`src/rtl/mem_pkg.sv`:
```
// Shared types and constants for the 64-bit pipeline memory-access stage.
// Holds the access-size encodings, the FSM states and the lane-mask helpers.
package mem_pkg;

  localparam int DATA_W = 64;
  localparam int STRB_W = DATA_W / 8;

  typedef enum logic [1:0] {
    SZ_BYTE   = 2'b00,
    SZ_HALF   = 2'b01,
    SZ_WORD   = 2'b10,
    SZ_DOUBLE = 2'b11
  } size_e;

  typedef enum logic {
    IDLE = 1'b0,
    WAIT = 1'b1
  } state_e;

  // Low address bits that must be zero for a naturally aligned access.
  function automatic logic [2:0] size_mask(input logic [1:0] size);
    return 3'((4'd1 << size) - 4'd1);
  endfunction

  // Byte strobes for an access of 2**size bytes starting at lane off.
  // Lanes past 7 fall off the top.
  function automatic logic [STRB_W-1:0] lane_strb(input logic [1:0] size,
                                                  input logic [2:0] off);
    logic [15:0] base;
    base = 16'((16'd1 << (4'd1 << size)) - 16'd1);
    return STRB_W'(base << off);
  endfunction

endpackage

```
`src/rtl/mem_load_align.sv`:
```
// Load-data alignment: shifts the addressed lanes of a 64-bit read beat
// down to bit 0, then zero- or sign-extends them to the access size.
module mem_load_align
  import mem_pkg::*;
(
  input  logic [DATA_W-1:0] rdata,
  input  logic [2:0]        off,
  input  logic [1:0]        size,
  input  logic              unsigned_ld,
  output logic [DATA_W-1:0] data
);

  logic [DATA_W-1:0] shifted;

  // NOTE: every variable written here gets a value before any branch,
  // so no path can leave it unassigned and infer a latch.
  always_comb begin
    shifted = rdata >> {off, 3'b000};
    data    = shifted;
    case (size_e'(size))
      SZ_BYTE:   data = unsigned_ld ? {{(DATA_W-8){1'b0}}, shifted[7:0]}
                                    : {{(DATA_W-8){shifted[7]}}, shifted[7:0]};
      SZ_HALF:   data = unsigned_ld ? {{(DATA_W-16){1'b0}}, shifted[15:0]}
                                    : {{(DATA_W-16){shifted[15]}}, shifted[15:0]};
      SZ_WORD:   data = unsigned_ld ? {{(DATA_W-32){1'b0}}, shifted[31:0]}
                                    : {{(DATA_W-32){shifted[31]}}, shifted[31:0]};
      default:   data = shifted;
    endcase
  end

endmodule

```
`src/rtl/mem_stage.sv`:
```
// MEM stage: branch resolution, request/ack data-memory access with lane
// alignment, MEM/WB register. MEM_ALIGN_CHECK_EN enables the misalignment trap.
module mem_stage
  import mem_pkg::*;
(
  input  logic              clk,
  input  logic              rst_n,
  input  logic              in_valid,
  input  logic [DATA_W-1:0] pc,
  input  logic [DATA_W-1:0] pc_plus_imm,
  input  logic [DATA_W-1:0] alu_result,
  input  logic [DATA_W-1:0] rd2,
  input  logic [31:0]       wr,
  input  logic              zero,
  input  logic              mem_read,
  input  logic              mem_write,
  input  logic              mem_to_reg,
  input  logic              reg_write,
  input  logic              branch,
  input  logic              unsigned_ld,
  input  logic [1:0]        size,
  output logic              stall,
  output logic              pc_src,
  output logic [DATA_W-1:0] branch_target,
  output logic              dmem_req,
  output logic              dmem_we,
  output logic [DATA_W-1:0] dmem_addr,
  output logic [DATA_W-1:0] dmem_wdata,
  output logic [STRB_W-1:0] dmem_wstrb,
  input  logic              dmem_ack,
  input  logic [DATA_W-1:0] dmem_rdata,
  output logic              wb_valid,
  output logic              wb_reg_write,
  output logic              wb_mem_to_reg,
  output logic [DATA_W-1:0] wb_read_data,
  output logic [DATA_W-1:0] wb_alu_result,
  output logic [31:0]       wb_wr,
  output logic              misalign_err
);

  state_e            state;
  logic              memop;
  logic              misaligned;
  logic              issue;
  logic [2:0]        off;
  logic [DATA_W-1:0] load_data;
  logic              unused_pc;

  assign unused_pc     = ^pc;
  assign memop         = in_valid & (mem_read | mem_write);
  assign off           = alu_result[2:0];
  assign pc_src        = in_valid & branch & zero;
  assign branch_target = pc_plus_imm;

`ifdef MEM_ALIGN_CHECK_EN
  assign misaligned = |(off & size_mask(size));
`else
  assign misaligned = 1'b0;
`endif

  assign issue = memop & ~misaligned;

  // Upstream is held from the first memop cycle until the ack cycle.
  always_comb begin
    stall = 1'b0;
    if (state == IDLE) stall = issue;
    else               stall = ~dmem_ack;
  end

  mem_load_align u_load_align (
    .rdata       (dmem_rdata),
    .off         (off),
    .size        (size),
    .unsigned_ld (unsigned_ld),
    .data        (load_data)
  );

  // NOTE: sequential state uses non-blocking assignments so every register
  // samples pre-edge values regardless of statement order.
  always_ff @(posedge clk or negedge rst_n) begin
    if (!rst_n) begin
      state         <= IDLE;
      dmem_req      <= 1'b0;
      dmem_we       <= 1'b0;
      dmem_addr     <= '0;
      dmem_wdata    <= '0;
      dmem_wstrb    <= '0;
      wb_valid      <= 1'b0;
      wb_reg_write  <= 1'b0;
      wb_mem_to_reg <= 1'b0;
      wb_read_data  <= '0;
      wb_alu_result <= '0;
      wb_wr         <= '0;
      misalign_err  <= 1'b0;
    end else begin
      case (state)
        IDLE: begin
          if (issue) begin
            dmem_req     <= 1'b1;
            dmem_we      <= mem_write;
            dmem_addr    <= alu_result;
            dmem_wdata   <= rd2 << {off, 3'b000};
            dmem_wstrb   <= lane_strb(size, off);
            // Bubble into write-back while the access is outstanding.
            wb_valid     <= 1'b0;
            wb_reg_write <= 1'b0;
            misalign_err <= 1'b0;
            state        <= WAIT;
          end else begin
            wb_valid      <= in_valid;
            wb_reg_write  <= reg_write & ~(memop & misaligned);
            wb_mem_to_reg <= mem_to_reg;
            wb_read_data  <= '0;
            wb_alu_result <= alu_result;
            wb_wr         <= wr;
            misalign_err  <= memop & misaligned;
          end
        end
        WAIT: begin
          misalign_err <= 1'b0;
          if (dmem_ack) begin
            dmem_req      <= 1'b0;
            dmem_we       <= 1'b0;
            wb_valid      <= in_valid;
            wb_reg_write  <= reg_write;
            wb_mem_to_reg <= mem_to_reg;
            wb_read_data  <= dmem_we ? '0 : load_data;
            wb_alu_result <= alu_result;
            wb_wr         <= wr;
            state         <= IDLE;
          end
        end
        default: state <= IDLE;
      endcase
    end
  end

endmodule

```
`config.mk`:
```
export PLATFORM = ihp-sg13g2
export DESIGN_NAME = mem_stage
export DESIGN_NICKNAME = d
export VERILOG_FILES = /design/src/rtl/mem_pkg.sv /design/src/rtl/mem_load_align.sv /design/src/rtl/mem_stage.sv
export SDC_FILE = /design/constraint.sdc
export NUM_CORES = 1
export LEC_CHECK = 0
export ABC_AREA = 1
export ABC_CLOCK_PERIOD_IN_PS = 1200
export BUFFER_PORTS_ARGS = -buffer_cell sg13g2_buf_1
export CAP_MARGIN = 5
export CELL_PAD_IN_SITES_DETAIL_PLACEMENT = 1
export CELL_PAD_IN_SITES_GLOBAL_PLACEMENT = 2
export CORE_UTILIZATION = 30
export DETAILED_ROUTE_END_ITERATION = 6
export HOLD_SLACK_MARGIN = 0.08
export PLACE_DENSITY_LB_ADDON = 0.1
export SETUP_SLACK_MARGIN = 0.3
export SYNTH_ARGS = -nofsm -noshare
export SYNTH_HDL_FRONTEND = slang
export SYNTH_HIERARCHICAL = 1
export SYNTH_SLANG_ARGS = --single-unit
export TNS_END_PERCENT = 20
```
`constraint.sdc`:
```
create_clock -name clk -period 1.2 [get_ports clk]
set_input_delay 0 -clock clk [delete_from_list [all_inputs] [get_ports clk]]
set_output_delay 0 -clock clk [all_outputs]
set_load 0.02 [all_outputs]
```
==> results of run 1 <==
cells in the mapped netlist, types with 25 or more instances:
master    instances  area (um2)
nand2_1         403        2920
buf_4            25         363
o21ai_1         262        2380
nor2_1           65         472
buf_1           105         762
nor3_1           26         236
inv_1           230        1250
mux2_1           69        1250
nand3_1         271        2460
dfrbpq_1        302       14800
buf_2            58         526
a21oi_1          98         889
metrics by stage:
stage	TNS, ns	cells	hold slack (ns)
after floorplan	0	1989	0.0914
after global placement	-2.28	2715	0.0000799
after global routing	0	3013	0.105
after detailed placement	-5.71	2716	0.0000799
final	0	3013	0.0870
after CTS	0	2996	0.0821
metal layers:
metal   global-route usage (%)  wire length, um  part of all wire, %  up-vias
Metal5                       0               18                0.017        -
Metal4                  0.0696              769                 0.74        2
Metal3                    20.1            53500                   51      101
Metal2                    23.5            49900                   48     8035
Metal1                       -                -                    -     8710
path summary, 6_finish.rpt:
path	startpoint	to	slack (ns)
setup / recovery	state$_DFF_PN0_	dmem_addr[55]$_DFFE_PN0P_	0.10
hold / removal	in_valid	wb_valid$_DFFE_PN0P_	0.09
setup reg to reg	state$_DFF_PN0_	dmem_addr[55]$_DFFE_PN0P_	0.10
hold reg to reg	wb_wr[19]$_DFFE_PN0P_	wb_wr[19]$_DFFE_PN0P_	0.29
max in group asynchronous	rst_n	wb_read_data[5]$_DFFE_PN0P_	0.61
min in group asynchronous	rst_n	wb_read_data[34]$_DFFE_PN0P_	0.25
kinds of logic after synthesis:
group / Yosys count / share of synthesized area, %
AOI/OAI and AO/OA: 373 / 11.7
and+or+nand+nor: 802 / 22.0
buffers and inverters: 442 / 11.6
DFF: 302 / 50.4
other: 1 / 0.0247
muxes: 69 / 4.27
layout make-up:
| class | instances | share of cell area [%] |
|---|---|---|
| Timing Repair Buffer | 1180 | 31.2 |
| Sequential cell | 302 | 34.4 |
| Inverter | 236 | 3.12 |
| Clock inverter | 1 | 0.0169 |
| Multi-Input combinational cell | 1244 | 26.1 |
| Tie cell | 1 | 0.0169 |
| Clock buffer | 49 | 5.17 |
repair_timing:
action,in CTS,in global routing
hold buffers,212,0
setup buffers,18,17
endpoints found under the hold margin,269,0
setup endpoints to repair,302,302
pin swaps,7,20
resized for setup,91,65
where the power goes:
group | internal (mW) | switching, mW | total [mW]
Clock | 5.95 | 3.20 | 9.15
Sequential | 15.8 | 0.694 | 16.5
Combinational | 3.09 | 4.05 | 7.14
Total | 24.9 | 7.94 | 32.8
worst max-delay path, cell delays in order (launching register included):
cell and delay (ns):
dfrbpq_2 0.19, inv_4 0.03, nand2_2 0.06, nor2_2 0.08, buf_2 0.11, buf_16 0.09, buf_16 0.08, buf_2 0.14
mux2_1 0.19
==> run metrics, run 1 <==
outcome=complete, no violations; Clock Sinks=between 300 and 400; I/O Buffers=539; Detailed Route Iter0 Violations=~670; DRT Pass-1 Iters=5; routed len/inst=34.6 um; Leak=about 3400 nW; utilization after layout=about 44%; reg2reg path depth=8; share of layout cells above drive strength 1=between 9 and 10%; Final period util=91.6%; Max-slew headroom=between 80% and 90%; clk slew on worst S/H paths=0.03 ns; Tap Count=0; Peak Freq=between 900 and 1000 MHz; pre-CTS setup slack=-0.154 ns; dpl cell area=around 36000 um2; drc violations=0; initial antenna violation count=0; Syn Inst Count=roughly 2000; Pwr Total=32.8 mW; Slew @ Worst Pin=between 0.3 and 0.4 ns; Max Slew Vio Count=0; data required time of the worst path=1.36 ns; sequential cell area=around 15000 um2; Die Width=about 350 um; Chip Height=roughly 350 um; Ant. Diodes=0; Bufs on Longest Clock Path=3; Layout Nets=about 3400; CP max FO=8; YS warnings=4; final worst setup slack=0.101 ns; final count of negative-setup-slack endpoints=0; CTS tree=done; endpoints failing hold=0; RSZ-0062 raised after global routing=yes; area of the multi-input gates=11200 um2; synth-to-layout area growth=46.4%; Worst EP arrival=~1.3 ns; vias in the first global route=roughly 19000; total grt overflow=0; max-fanout violation count=0; pwr/cell area=763 nW/um2; kind of critical path=register to register; maximum vdd ir drop=around 13 mV; global-route wire length before repair=roughly 150000 um; design area=~43000 um2; Synthesized Nets=2354; IO Pins=about 730; Detailed Place HPWL=between 80000 and 90000 um; total die area=between 100000 and 150000 um2; GPL Wtd Cong=0.556; Cell Area, Synth=slightly below 30000 um2; core area=96900 um2; Antenna Nets Post-Route=0; FILL cells=just under 7000; commonest cells after routing, fill and taps aside=748 x buf_1, 398 x nand2_1, 301 x dfrbpq_1; Clock Latency Late Sink=around 0.28 ns; Synth cell types=26; total CTS buffers=between 40 and 50; Mean Syn Cell Area=between 10 and 15 um2; skew final=0.00676 ns; HP Class=primary input to register; GRT Util Overall=between 10% and 20%; via count=around 17000; ys flop type=dfrbpq_1; hold depth=4; register area share after synthesis=between 50 and 60%; CP Launch Type=register; htree depth=3; CTS root buf=buf_16; Worst Setup End Kind=register; via-per-instance ratio=approximately 5.6; Starting Density=30.3%; commonest non-fill, non-tap cell in the layout=buf_1; register bit total from synthesis=302; Max Cap Viol=0; min cycle time layout=approximately 1.1 ns; drt total wl=104000 um; FP Rows=slightly above 80; pin count of the biggest net entering global routing=9
No activity file was read; power rests on OpenSTA's default activity.
==> inputs of run 2 (changes only) <==
- ABC_CLOCK_PERIOD_IN_PS: 1200 -> 1300
- CORE_UTILIZATION: 30 -> 32
- clock period: 1.2 -> 1.3 ns (I/O delays scaled with it)
==> run metrics, run 2 (same netlist as run 1, synthesis figures left out) <==
dpl cell area=34700 um2 (-2.6%); maximum vdd ir drop=21.1 mV (+57%); global-route wire length before repair=147000 um (-1.7%); I/O Buffers=539 (unchanged); Hold Startpoint=dmem_ack; Antenna Nets Post-Route=0 (unchanged); final count of negative-setup-slack endpoints=0 (unchanged); CP max FO=8 (unchanged); R2R setup slack=0.18 ns (+0.08 ns); htree depth=3 (unchanged); kind of critical path=primary input to register; cts hold-fix bufs=224 (+5.7%); Max-slew headroom=78.3% (-9.1 points); Die Width=338 um (-2.9%); Starting Density=32.5% (+2.2 points); GPL Wtd Cong=0.572 (+2.8%); data required time of the worst path=1.45 ns (+0.09 ns); Leak=3070 nW (-11%); pre-CTS setup slack=-0.187 ns (-0.0328 ns); Post-Layout Cell Count=3001 (-0.40%); commonest non-fill, non-tap cell in the layout=buf_1; Critical-path top delay cell=dlygate4sd3_1; CP Launch Type=primary input; IO Pins=733 (unchanged); Peak Freq=887 MHz; Routed Metal3 length=52100 um (-2.6%); routed len/inst=34.5 um (-0.19%); via count=16900 (+0.083%); commonest cells after routing, fill and taps aside=776 x buf_1, 399 x nand2_1, 301 x dfrbpq_1; Combinational Power Share=21.2% (-0.6 points); Switch Pwr=7.32 mW (-7.8%); HP Class=primary input to register; GRT Util Overall=11.4% (+0.50 points); min cycle time layout=1.13 ns; total die area=114000 um2 (-5.6%); sequential share of power=50.6% (+0.2 points); CTS root buf=buf_16; clk slew on worst S/H paths=0.02 ns (about the same); Clock Latency Late Sink=0.29 ns (about the same); Clock Sinks=302 (unchanged); max-fanout violation count=0 (unchanged); pin count of the biggest net entering global routing=9 (unchanged); reg-to-reg critical path startpoint=state$_DFF_PN0_; DRT Pass-1 Iters=5 (unchanged); Detailed Place HPWL=81400 um (-2.0%); endpoints failing hold=0 (unchanged); total CTS buffers=47 (unchanged); RSZ-0062 raised after global routing=yes; core area=90300 um2 (-6.8%); CTS tree=done; Sw Ratio=24.4% (+0.18 points); FP Rows=79 (-3.7%); cell family with most CP delay=buffers and inverters; Slew @ Worst Pin=0.545 ns (+0.228 ns); final worst setup slack=0.172 ns (+0.0714 ns); most used cell along the critical path=buf_1; drt total wl=104000 um (-0.58%); Worst EP arrival=1.28 ns (+0.02 ns); critical path, cell by cell=buf_1 -> dlygate4sd3_1 -> nor2_2 -> buf_1 -> nor3_1 -> buf_2 -> buf_1 -> nand3_1 -> nand3_1; share of layout cells above drive strength 1=8.13% (-1.8 points); utilization after layout=46.3% (+2.0 points); wl on Metal2=50800 um (+1.9%); outcome=complete, no violations; clock power share=28.1% (+0.2 points); Layout Nets=3365 (-0.36%); Chip Height=338 um (-2.9%); synth-to-layout area growth=42.5%; Setup TNS Final=0 ns (unchanged); WP buf/inv=5 (unchanged); internal power=22.7 mW (-8.7%); Tap Count=0 (unchanged); vias in the first global route=18700 (-0.73%); Detailed Route Iter0 Violations=712 (+6.1%); Worst Setup End Kind=register; Ant. Diodes=0 (unchanged); Max Cap Viol=0 (unchanged); Post-Place Cells=2708 (-0.29%); skew final=0.0118 ns (+0.00500 ns); pwr/cell area=718 nW/um2 (-5.9%); Max Slew Vio Count=0 (unchanged); total grt overflow=0 (unchanged); DR WL Metal4=601 um (-22%); initial antenna violation count=0 (unchanged); design area=41800 um2 (-2.7%); drc violations=0 (unchanged); Bufs on Longest Clock Path=3 (unchanged); via-per-instance ratio=5.62 (+0.48%); CP max stage delay=0.40 ns (+0.21 ns); Final period util=between 80 and 90%; CP Launch Point=mem_write
-- run 2: cell count changes in the layout (fill, tap and decap cells not counted), sizes merged --
| cell | delta |
|---|---|
| buf | -24 |
| dlygate4sd3 | +12 |
-- run 2: repair_timing --
action / 4_1_cts / 5_1_grt
gates resized for setup: 88 / 69
setup endpoints to repair: 287 / 282
hold endpoints to repair: 282 / 2
setup buffers: 3 / 16
pin swaps: 9 / 17
-- run 2: power by group through the flow --
stage | clock, mW | combinational, mW | sequential, mW
2_1_floorplan | 0 | 2.12 | 16.0
3_3_place_gp | 0 | 5.36 | 15.3
3_5_place_dp | 0 | 5.40 | 15.3
4_1_cts | 8.53 | 6.16 | 15.2
5_1_grt | 8.88 | 6.90 | 15.3
6_report | 8.45 | 6.37 | 15.2
-- run 2: worst paths after layout --
path / end / depth (start not counted)
max: dmem_wdata[53]$_DFFE_PN0P_ / 9
min: wb_reg_write$_DFFE_PN0P_ / 4
max reg2reg: wb_alu_result[60]$_DFFE_PN0P_ / 11
min reg2reg: dmem_wdata[6]$_DFFE_PN0P_ / 2
max in group asynchronous: wb_wr[14]$_DFFE_PN0P_ / 4
min in group asynchronous: wb_read_data[49]$_DFFE_PN0P_ / 3
-- run 2: stage by stage --
step	hold WS (ns)	total power, mW
6_report	0.0716	30.0
5_1_grt	-0.0128	31.1
4_1_cts	0.0244	29.9
3_5_place_dp	0.0000799	20.7
3_3_place_gp	0.0000799	20.6
2_1_floorplan	0.0914	18.2
-- run 2: layer usage --
metal   share of wire, %  vias up  track usage, %
Metal1                 -     8688               -
Metal2                49     8060            25.1
Metal3                50      112            20.6
Metal4              0.58        2          0.0296
Metal5             0.016        -               0
-- run 2: area by class of cell --
cell class / instances / area [um2]
Fill cell: 6344 / 48500
Sequential cell: 302 / 14800
Timing Repair Buffer: 1168 / 12300
Multi-Input combinational cell: 1244 / 11200
Clock buffer: 49 / 2220
Inverter: 236 / 1310
Clock inverter: 1 / 7.26
Tie cell: 1 / 7.26
-- run 2: worst reg2reg max path: cells and delay by family, from the launching register on --
kind            cells  stage delay, ns
compound gates      1            0.04
buf+inv             6            0.48
flops               1            0.19
simple gates        4            0.29
==> inputs of run 3 (changes only) <==
- CORE_UTILIZATION: 32 -> 33
- CTS_BUF_LIST: unset -> sg13g2_buf_4
==> run metrics, run 3 (same netlist as run 1, synthesis figures left out) <==
most used cell along the critical path=buf_16; Max Cap Viol=0 (unchanged); reg-to-reg critical path startpoint=state$_DFF_PN0_; hold slack=-0.0562 ns (-0.128 ns); commonest non-fill, non-tap cell in the layout=buf_1; Post-Place Cells=2697 (-0.41%); min cycle time layout=1.23 ns (+0.102 ns); CP Launch Point=state$_DFF_PN0_; GRT Util Overall=12.9% (+1.5 points); area of the multi-input gates=11300 um2 (+0.78%); Leak=2680 nW (-13%); maximum vdd ir drop=10.9 mV (-48%); Chip Height=333 um (-1.4%); skew final=0.0296 ns (+0.0178 ns); Critical-path top delay cell=dfrbpq_2; Post-Layout Cell Count=3248 (+8.2%); CTS root buf=buf_4; core area=87700 um2 (-2.8%); reg2reg path depth=12 (+1); htree depth=4 (+1); Max Slew Vio Count=0 (unchanged); critical path, cell by cell=inv_4 -> nand2_2 -> nor2_2 -> nor2_2 -> buf_8 -> buf_8 -> buf_16 -> buf_16 -> buf_16 -> buf_16 -> buf_16 -> o21ai_1; sequential cell area=14800 um2 (about the same); Clock Sinks=302 (unchanged); Detailed Route Iter0 Violations=1007 (+41%); Ant. Diodes=0 (unchanged); I/O Buffers=539 (unchanged); commonest cells after routing, fill and taps aside=710 x buf_1, 411 x dlygate4sd3_1, 384 x nand2_1; pin count of the biggest net entering global routing=17 (+8); kind of critical path=register to register; FILL cells=6022 (-5.1%); via count=18400 (+9.1%); GPL Wtd Cong=0.588 (+2.8%); Antenna Nets Post-Route=0 (unchanged); max-fanout violation count=1 (+1); Peak Freq=813 MHz (-8.3%); failing checks=negative hold slack, max-fanout violations; DRT Pass-1 Iters=4 (-1); Final period util=94.6% (+7.8 points); total die area=111000 um2 (-2.7%); clk slew on worst S/H paths=0.05 ns (+0.03 ns); FP Rows=78 (-1.3%); Worst EP arrival=1.57 ns (+0.29 ns); routed len/inst=35.4 um (+2.5%); Clock Latency Late Sink=0.51 ns (+0.22 ns); CP Launch Type=register; Max-slew headroom=79.0% (+0.68 points); dpl cell area=34700 um2 (-0.22%); R2R setup slack=0.07 ns (-0.11 ns); via-per-instance ratio=5.66 (+0.80%); initial antenna violation count=0 (unchanged); CP max FO=8 (unchanged); Layout Nets=3577 (+6.3%); Tap Count=0 (unchanged); Die Width=333 um (-1.4%); IO Pins=733 (unchanged); worst setup path end=wb_alu_result[15]$_DFFE_PN0P_; total grt overflow=0 (unchanged); design area=46100 um2 (+10%); endpoints failing hold=1 (+1); CTS tree=done; drc violations=0 (unchanged); data required time of the worst path=1.64 ns (+0.19 ns); RSZ-0062 raised after global routing=yes; Worst Setup End Kind=register; CP max stage delay=0.20 ns (-0.20 ns); drt total wl=115000 um (+11%); outcome=finished, violations left; share of layout cells above drive strength 1=11.5% (+3.4 points); total CTS buffers=74 (+57%); vias in the first global route=19700 (+5.6%); HP Class=primary input to register; Critical R2R Capture=wb_alu_result[15]$_DFFE_PN0P_; synth-to-layout area growth=57.1%; global-route wire length before repair=161000 um (+9.8%); pwr/cell area=606 nW/um2 (-16%); Slew @ Worst Pin=0.528 ns (-0.0171 ns); Detailed Place HPWL=82000 um (+0.64%); Starting Density=33.4% (+0.95 points); final count of negative-setup-slack endpoints=0 (unchanged); Bufs on Longest Clock Path=3 (unchanged)
[run 3: cell count changes in the layout (fill, tap and decap cells not counted), moves of 5 or more]
| cell | before | now |
|---|---|---|
| buf_4 | 37 | 107 |
| dfrbpq_1 | 301 | 293 |
| dfrbpq_2 | 1 | 9 |
| buf_1 | 776 | 710 |
| buf_2 | 68 | 76 |
| buf_8 | 47 | 67 |
| nor2_1 | 63 | 58 |
| nand2_2 | 6 | 21 |
| nor2_2 | 6 | 11 |
| dlygate4sd3_1 | 224 | 411 |
| inv_1 | 228 | 253 |
| nand2_1 | 399 | 384 |
[run 3: worst min path at each step]
stage                                from                   endpoint  cells after the start
after floorplan            pc_plus_imm[0]           branch_target[0]                      1
final                           mem_write  dmem_wstrb[5]$_DFFE_PN0P_                      5
after detailed placement  pc_plus_imm[12]          branch_target[12]                      0
after global placement    pc_plus_imm[12]          branch_target[12]                      0
after global routing            mem_write  dmem_wstrb[5]$_DFFE_PN0P_                      5
after CTS                       mem_write  dmem_wstrb[5]$_DFFE_PN0P_                      5
[run 3: cell type report]
type / count / share of cell area, %
Clock buffer: 81 / 2.55
Multi-Input combinational cell: 1244 / 24.4
Inverter: 236 / 2.87
Clock inverter: 31 / 0.397
Timing Repair Buffer: 1353 / 37.6
Tie cell: 1 / 0.0157
Sequential cell: 302 / 32.1
[run 3: critical path, delay by kind of cell, from the launching register on]
kind | cells | cell delay (ns)
buffers and inverters | 8 | 0.59
DFF | 1 | 0.20
and+or+nand+nor | 3 | 0.17
AOI/OAI and AO/OA | 1 | 0.12
[run 3: layer usage]
layer	share of wire, %	GRT usage, %	wire (um)	up-vias
Metal5	0.044	0	51	-
Metal4	1.7	0.0457	1920	6
Metal3	47	22.0	53700	276
Metal2	52	30.4	59200	8944
Metal1	-	-	-	9170
[run 3: power by group]
| part | total, mW | internal, mW | switching [mW] |
|---|---|---|---|
| Combinational | 7.70 | 3.67 | 4.04 |
| Sequential | 15.2 | 14.5 | 0.685 |
| Clock | 5.02 | 2.37 | 2.65 |
[run 3: through the flow]
stage	hold WS [ns]	power, mW	setup TNS (ns)	util, %	setup WS (ns)
after floorplan	0.0914	18.2	0	-	0.308
after global placement	0.0000799	20.6	-3.96	39.5	-0.137
after detailed placement	0.0000799	20.7	-4.73	39.5	-0.140
after CTS	-0.115	26.6	0	49.3	0.0246
after global routing	-0.133	29.0	-0.128	52.6	-0.0691
final	-0.0562	27.9	0	52.6	0.0700
[run 3: repair_timing]
item / CTS / global route
endpoints found under the setup margin: 292 / 325
hold buffers: 410 / 2
pin swaps: 4 / 96
gates resized for setup: 64 / 301
setup buffers: 8 / 19
endpoints found under the hold margin: 352 / 35
